[config.mk]
export PLATFORM = asap7
export DESIGN_NAME = parameterized_decade_down_counter
export DESIGN_NICKNAME = d
export VERILOG_FILES = /design/src/rtl/parameterized_decade_down_counter_pkg.sv /design/src/rtl/decade_down_digit.sv /design/src/rtl/parameterized_decade_down_counter.sv
export SDC_FILE = /design/constraint.sdc
export NUM_CORES = 1
export LEC_CHECK = 0
export ABC_AREA = 1
export BUFFER_PORTS_ARGS = -buffer_cell BUFx2_ASAP7_75t_R
export CELL_PAD_IN_SITES_DETAIL_PLACEMENT = 0
export CELL_PAD_IN_SITES_GLOBAL_PLACEMENT = 1
export CORE_ASPECT_RATIO = 1.2
export CORE_MARGIN = 1
export CORE_UTILIZATION = 41
export CORNER = WC
export CTS_CLUSTER_SIZE = 30
export DETAILED_ROUTE_END_ITERATION = 8
export PLACE_DENSITY_LB_ADDON = 0.1
export SETUP_SLACK_MARGIN = 50.0
export SYNTH_ARGS = -nofsm -noshare
export SYNTH_HDL_FRONTEND = slang
export SYNTH_HIERARCHICAL = 1
export SYNTH_MINIMUM_KEEP_SIZE = 0
export SYNTH_SLANG_ARGS = --single-unit
[constraint.sdc]
# times in ps, capacitances in fF
create_clock -name i_clk -period 440 [get_ports i_clk]
set_input_delay 88 -clock i_clk [delete_from_list [all_inputs] [get_ports i_clk]]
set_output_delay 88 -clock i_clk [all_outputs]
set_load 5 [all_outputs]
[src/rtl/parameterized_decade_down_counter_pkg.sv]
// Shared types and helpers for the BCD countdown counter: run state, digit clamp, zero test.
// Pure declarations; no timing or flow-control behaviour of its own.
package parameterized_decade_down_counter_pkg;

  localparam int unsigned DEF_WIDTH  = 4;
  localparam int unsigned DEF_MODULO = 10;
  localparam int unsigned DEF_DIGITS = 2;

  typedef enum logic {
    ST_IDLE = 1'b0,
    ST_RUN  = 1'b1
  } state_e;

  // Saturate an out-of-range digit field to the largest legal digit.
  function automatic int unsigned clamp_digit(input int unsigned val, input int unsigned modulo);
    return (val >= modulo) ? (modulo - 1) : val;
  endfunction

  function automatic logic is_zero(input logic [63:0] val);
    return (val == 64'd0);
  endfunction

endpackage

[src/rtl/decade_down_digit.sv]
// One BCD-style down-counting digit: load wins, else decrement on borrow_in with wrap to MODULO-1.
// One-cycle update; no backpressure, borrow_out is combinational from the held digit.
module decade_down_digit
  import parameterized_decade_down_counter_pkg::*;
#(
  parameter int unsigned WIDTH  = DEF_WIDTH,
  parameter int unsigned MODULO = DEF_MODULO
) (
  input  logic             i_clk,
  input  logic             i_rst_n,
  input  logic             i_load,
  input  logic [WIDTH-1:0] i_load_dat,
  input  logic             i_borrow_in,
  output logic             o_borrow_out,
  output logic [WIDTH-1:0] o_digit
);

  logic [WIDTH-1:0] r_digit;
  logic             w_at_zero;

  assign w_at_zero    = is_zero(64'(r_digit));
  assign o_borrow_out = w_at_zero & i_borrow_in;
  assign o_digit      = r_digit;

  always_ff @(posedge i_clk or negedge i_rst_n) begin
    if (!i_rst_n) begin
      r_digit <= '0;
    end else if (i_load) begin
      r_digit <= i_load_dat;
    end else if (i_borrow_in) begin
      r_digit <= w_at_zero ? WIDTH'(MODULO - 1) : (r_digit - WIDTH'(1));
    end
  end

endmodule

[src/rtl/parameterized_decade_down_counter.sv]
// Loadable multi-digit BCD countdown with zero level (tc) and registered one-cycle done pulse; optional reload under DECADE_DOWN_AUTORELOAD_EN.
// Load/decrement take effect at the sampling edge; no backpressure, i_enable simply gates decrements while running.
module parameterized_decade_down_counter
  import parameterized_decade_down_counter_pkg::*;
#(
  parameter int unsigned WIDTH  = DEF_WIDTH,
  parameter int unsigned MODULO = DEF_MODULO,
  parameter int unsigned DIGITS = DEF_DIGITS
) (
  input  logic                    i_clk,
  input  logic                    i_rst_n,
  input  logic                    i_load,
  input  logic [DIGITS*WIDTH-1:0] i_load_value,
  input  logic                    i_enable,
  input  logic                    i_auto_reload,
  output logic [DIGITS*WIDTH-1:0] o_count,
  output logic                    o_busy,
  output logic                    o_tc,
  output logic                    o_done
);

  localparam int unsigned CW = DIGITS * WIDTH;

  state_e           r_state;
  state_e           w_state_nxt;
  logic             r_done;
  logic [CW-1:0]    w_count;
  logic [CW-1:0]    w_load_clamped;
  logic [CW-1:0]    w_dig_dat;
  logic             w_dig_load;
  logic             w_load_zero;
  logic             w_dec;
  logic             w_count_one;
  logic             w_expire;
  logic             w_reload_fire;
  logic [DIGITS:0]  w_borrow;
  logic             w_unused;

  for (genvar gi = 0; gi < DIGITS; gi++) begin : g_clamp
    assign w_load_clamped[gi*WIDTH +: WIDTH] =
      WIDTH'(clamp_digit(32'(i_load_value[gi*WIDTH +: WIDTH]), MODULO));
  end

  assign w_load_zero = is_zero(64'(w_load_clamped));
  assign w_dec       = (r_state == ST_RUN) & i_enable & ~i_load;
  assign w_count_one = (w_count == CW'(1));
  // Expiry is the decrement that lands on zero; load already excluded by w_dec.
  assign w_expire    = w_dec & w_count_one;

`ifdef DECADE_DOWN_AUTORELOAD_EN
  logic [CW-1:0] r_reload_dat;

  always_ff @(posedge i_clk or negedge i_rst_n) begin
    if (!i_rst_n) begin
      r_reload_dat <= '0;
    end else if (i_load) begin
      r_reload_dat <= w_load_clamped;
    end
  end

  assign w_reload_fire = w_expire & i_auto_reload & ~is_zero(64'(r_reload_dat));
  assign w_dig_dat     = i_load ? w_load_clamped : r_reload_dat;
  assign w_unused      = w_borrow[DIGITS];
`else
  assign w_reload_fire = 1'b0;
  assign w_dig_dat     = w_load_clamped;
  assign w_unused      = w_borrow[DIGITS] ^ i_auto_reload;
`endif

  assign w_dig_load = i_load | w_reload_fire;
  assign w_borrow[0] = w_dec;

  for (genvar gi = 0; gi < DIGITS; gi++) begin : g_digit
    decade_down_digit #(
      .WIDTH  (WIDTH),
      .MODULO (MODULO)
    ) u_digit (
      .i_clk        (i_clk),
      .i_rst_n      (i_rst_n),
      .i_load       (w_dig_load),
      .i_load_dat   (w_dig_dat[gi*WIDTH +: WIDTH]),
      .i_borrow_in  (w_borrow[gi]),
      .o_borrow_out (w_borrow[gi+1]),
      .o_digit      (w_count[gi*WIDTH +: WIDTH])
    );
  end

  always_ff @(posedge i_clk or negedge i_rst_n) begin
    if (!i_rst_n) begin
      r_state <= ST_IDLE;
    end else begin
      r_state <= w_state_nxt;
    end
  end

  always_comb begin
    w_state_nxt = r_state;
    case (r_state)
      ST_IDLE: begin
        if (i_load && !w_load_zero) begin
          w_state_nxt = ST_RUN;
        end
      end
      ST_RUN: begin
        if (i_load) begin
          w_state_nxt = w_load_zero ? ST_IDLE : ST_RUN;
        end else if (w_expire) begin
          w_state_nxt = w_reload_fire ? ST_RUN : ST_IDLE;
        end
      end
      default: w_state_nxt = ST_IDLE;
    endcase
  end

  always_ff @(posedge i_clk or negedge i_rst_n) begin
    if (!i_rst_n) begin
      r_done <= 1'b0;
    end else begin
      r_done <= w_expire;
    end
  end

  always_comb begin
    o_busy  = (r_state == ST_RUN);
    o_count = w_count;
    o_tc    = is_zero(64'(w_count));
    o_done  = r_done;
  end

endmodule

==> results.txt <==
On the critical path, the stage with the largest delay is an instance of DFFASRHQNx1_ASAP7_75t_R. The cell total after placement is 191. The path class of the tightest hold or removal check is input port to async pin.

Global routing used 5.45% of the available tracks. Dividing the final minimum period by the clock period gives 94.3%. The clock root buffer is BUFx2_ASAP7_75t_R.

The count of buffers added on input and output ports is 22. The critical path contains buffers and inverters numbering 2 combined. The total number of placement rows came out at 22. The number of setup violations in the final report is 0. The critical path goes through INVx2, NOR2x1, AND3x1, AND3x2, BUFx6f.

The shortest period the worst path allows is 415 ps. Compared with the post-synthesis result, the final layout area differs by 37.2%. The post-route netlist has 42.9% of its cells at a drive strength greater than 1.

The die span in y is 8.22 microns. The initial core utilization came out at 43.4%. The half-perimeter wire length after detailed placement is 209 microns. The library cell used most frequently in the layout, excluding fill and tap cells, is BUFx2_ASAP7_75t_R. The number of design-rule violations left by the first detailed-router iteration came out at 6. The detailed-route via count is 1020.

For this run, the slowest stage of the critical path takes 109 ps. During synthesis, Yosys emitted a total of 34 warnings. The first-pass iteration count of the detailed router came out at 2. The via count of the first global-routing pass was 1032. The DRC violations left came out at 0. The number of instances in the synthesized netlist came out at 113. The detail route stage leaves a number of antenna-violating nets equal to 0. The total number of clock tree sinks came out at 10. The number of slew-limit violations in the final report is 0. The average via count per standard cell is 4.98. A synthesized cell averages 0.117 sq um. The signal arrival time at the worst endpoint is 327 ps. The pin count of the biggest net entering global routing came out at 14. The count of endpoints failing hold in the final timing report is 0. The number of CTS-inserted buffers is 3. The number of max-cap violations came out at 0.

The first global-routing pass estimated 402 microns of wire. Leaving out fill and tap cells, the most frequent cells in the layout are 37 x BUFx2_ASAP7_75t_R, 18 x NOR2x1_ASAP7_75t_R, 16 x INVx1_ASAP7_75t_R. The peak ir drop on the vdd network came out at 2.33 mV.

The total area inside the core boundary comes to 30.5 sq um. Dividing total power by cell area gives a power density of 4250 nW/um^2. Setup slack on the worst reg-to-reg path comes out at 63 ps.

The analysis attributes to cell leakage a power of 184 nW. CTS built an H-tree with a depth of 1. Data on the critical path is required at its endpoint by 352 ps. The source-to-sink clock delay at the later pin of the worst-skew pair is 59 ps. The post-layout net count is 175. The routed wirelength normalized by instance count came out at 1.18 microns. At the end of routability-driven placement, the weighted congestion stood at 0.489.

Among cell families on the critical path, the largest total delay comes from flip-flops. The area of the die came out at 59.1 sq um. The run finished with clean final reports. The worst clock skew came out at 5.09 ps. The number of standard cells in the layout, taps in and fillers out came out at 205. The startpoint identified for the worst register-to-register timing path is g_digit[0].u_digit/o_digit[1]. The number of placed I/O pins is 24. After clock tree synthesis, the flow added hold-fix buffers numbering 0. At the pin with the least slew margin, the transition time is 102 ps. The overall overflow remaining after global route came out at 0. In this run the worst path has a maximum fanout of 3. The TritonCTS clock tree is done. For this run, the top clock speed supported by timing is 2.41 GHz. The number of antenna diodes is 0. The worst register-to-register path ends at g_digit[1].u_digit/o_digit[0]. The worst setup path is captured at an output port. The post-CTS clock slew at the launch and capture registers of the worst setup and hold paths is 33 ps. The maximum number of buffers from clock root to sink came out at 2. The critical path is of the flop to output port type. Setup repair after global routing could not meet its margin everywhere. The netlist area before placement came out at 13.2 sq um. STA classifies the critical path startpoint as a flop. The worst reg-to-reg path cell count is 8. The die extent in x is 7.18 microns.

The headroom to the max-slew limit is 68.3%. After routing, the total negative slack on setup checks comes to 0 ps. The final wirelength is 242 microns.
## registers in the layout, summed over array words and instances (netlist names)
name / count
o_done: 1
g_digit.u_digit/o_digit: 8
o_busy: 1
## layer usage
metal  share of wire [%]  up-vias  wire length [microns]  global-route usage [%]
M7                     0        -                      0                       0
M2                    34      534                     83                    10.2
M5                   4.5        0                     11                    2.48
M3                    53       38                    129                    11.7
M6                     0        0                      0                       0
M1                     -      433                      -                       -
M4                   7.0       15                     17                    2.08
## through the flow
step | instance area (sq um) | power [mW] | utilization [%] | setup WS [ps] | hold WS [ps]
floorplan | 13.5 | 0.0470 | - | 50.4 | 59.8
global placement | 16.8 | 0.0553 | 55.1 | 53.4 | 98.0
detailed placement | 16.8 | 0.0555 | 55.1 | 50.1 | 97.7
CTS | 17.5 | 0.0756 | 57.6 | 11.8 | 25.1
global route | 18.1 | 0.0800 | 59.5 | 8.83 | 23.5
finish | 18.1 | 0.0770 | 59.5 | 25.0 | 25.8
## report_power, final
group | switching (mW) | internal (mW) | total [mW]
clock network | 0.00730 | 0.0114 | 0.0187
logic | 0.0218 | 0.0152 | 0.0372
registers | 0.00230 | 0.0188 | 0.0212
## how the worst max path moves through the flow
| stage | from | end | cells after the start |
|---|---|---|---|
| CTS | g_digit[1].u_digit/o_digit[3] | o_tc | 5 |
| detailed placement | g_digit[1].u_digit/o_digit[2] | o_tc | 5 |
| global placement | g_digit[1].u_digit/o_digit[2] | o_tc | 5 |
| floorplan | g_digit[1].u_digit/o_digit[1] | o_tc | 4 |
| global route | g_digit[1].u_digit/o_digit[3] | o_tc | 5 |
| finish | g_digit[1].u_digit/o_digit[3] | o_tc | 5 |
## cell type report
cell class	count	area, sq um
fill	212	12.3
multi-input combinational	76	8.18
sequential	10	3.79
timing repair buffer	37	2.86
tap	44	1.28
inverter	24	1.20
tie	10	0.437
clock buffer	4	0.394
## repair_timing
item,CTS,global route
resized for setup,3,6
setup endpoints to repair,1,4
setup buffers,4,6
pin swaps,1,1
Note: power is estimated with default switching activity, not from simulation.
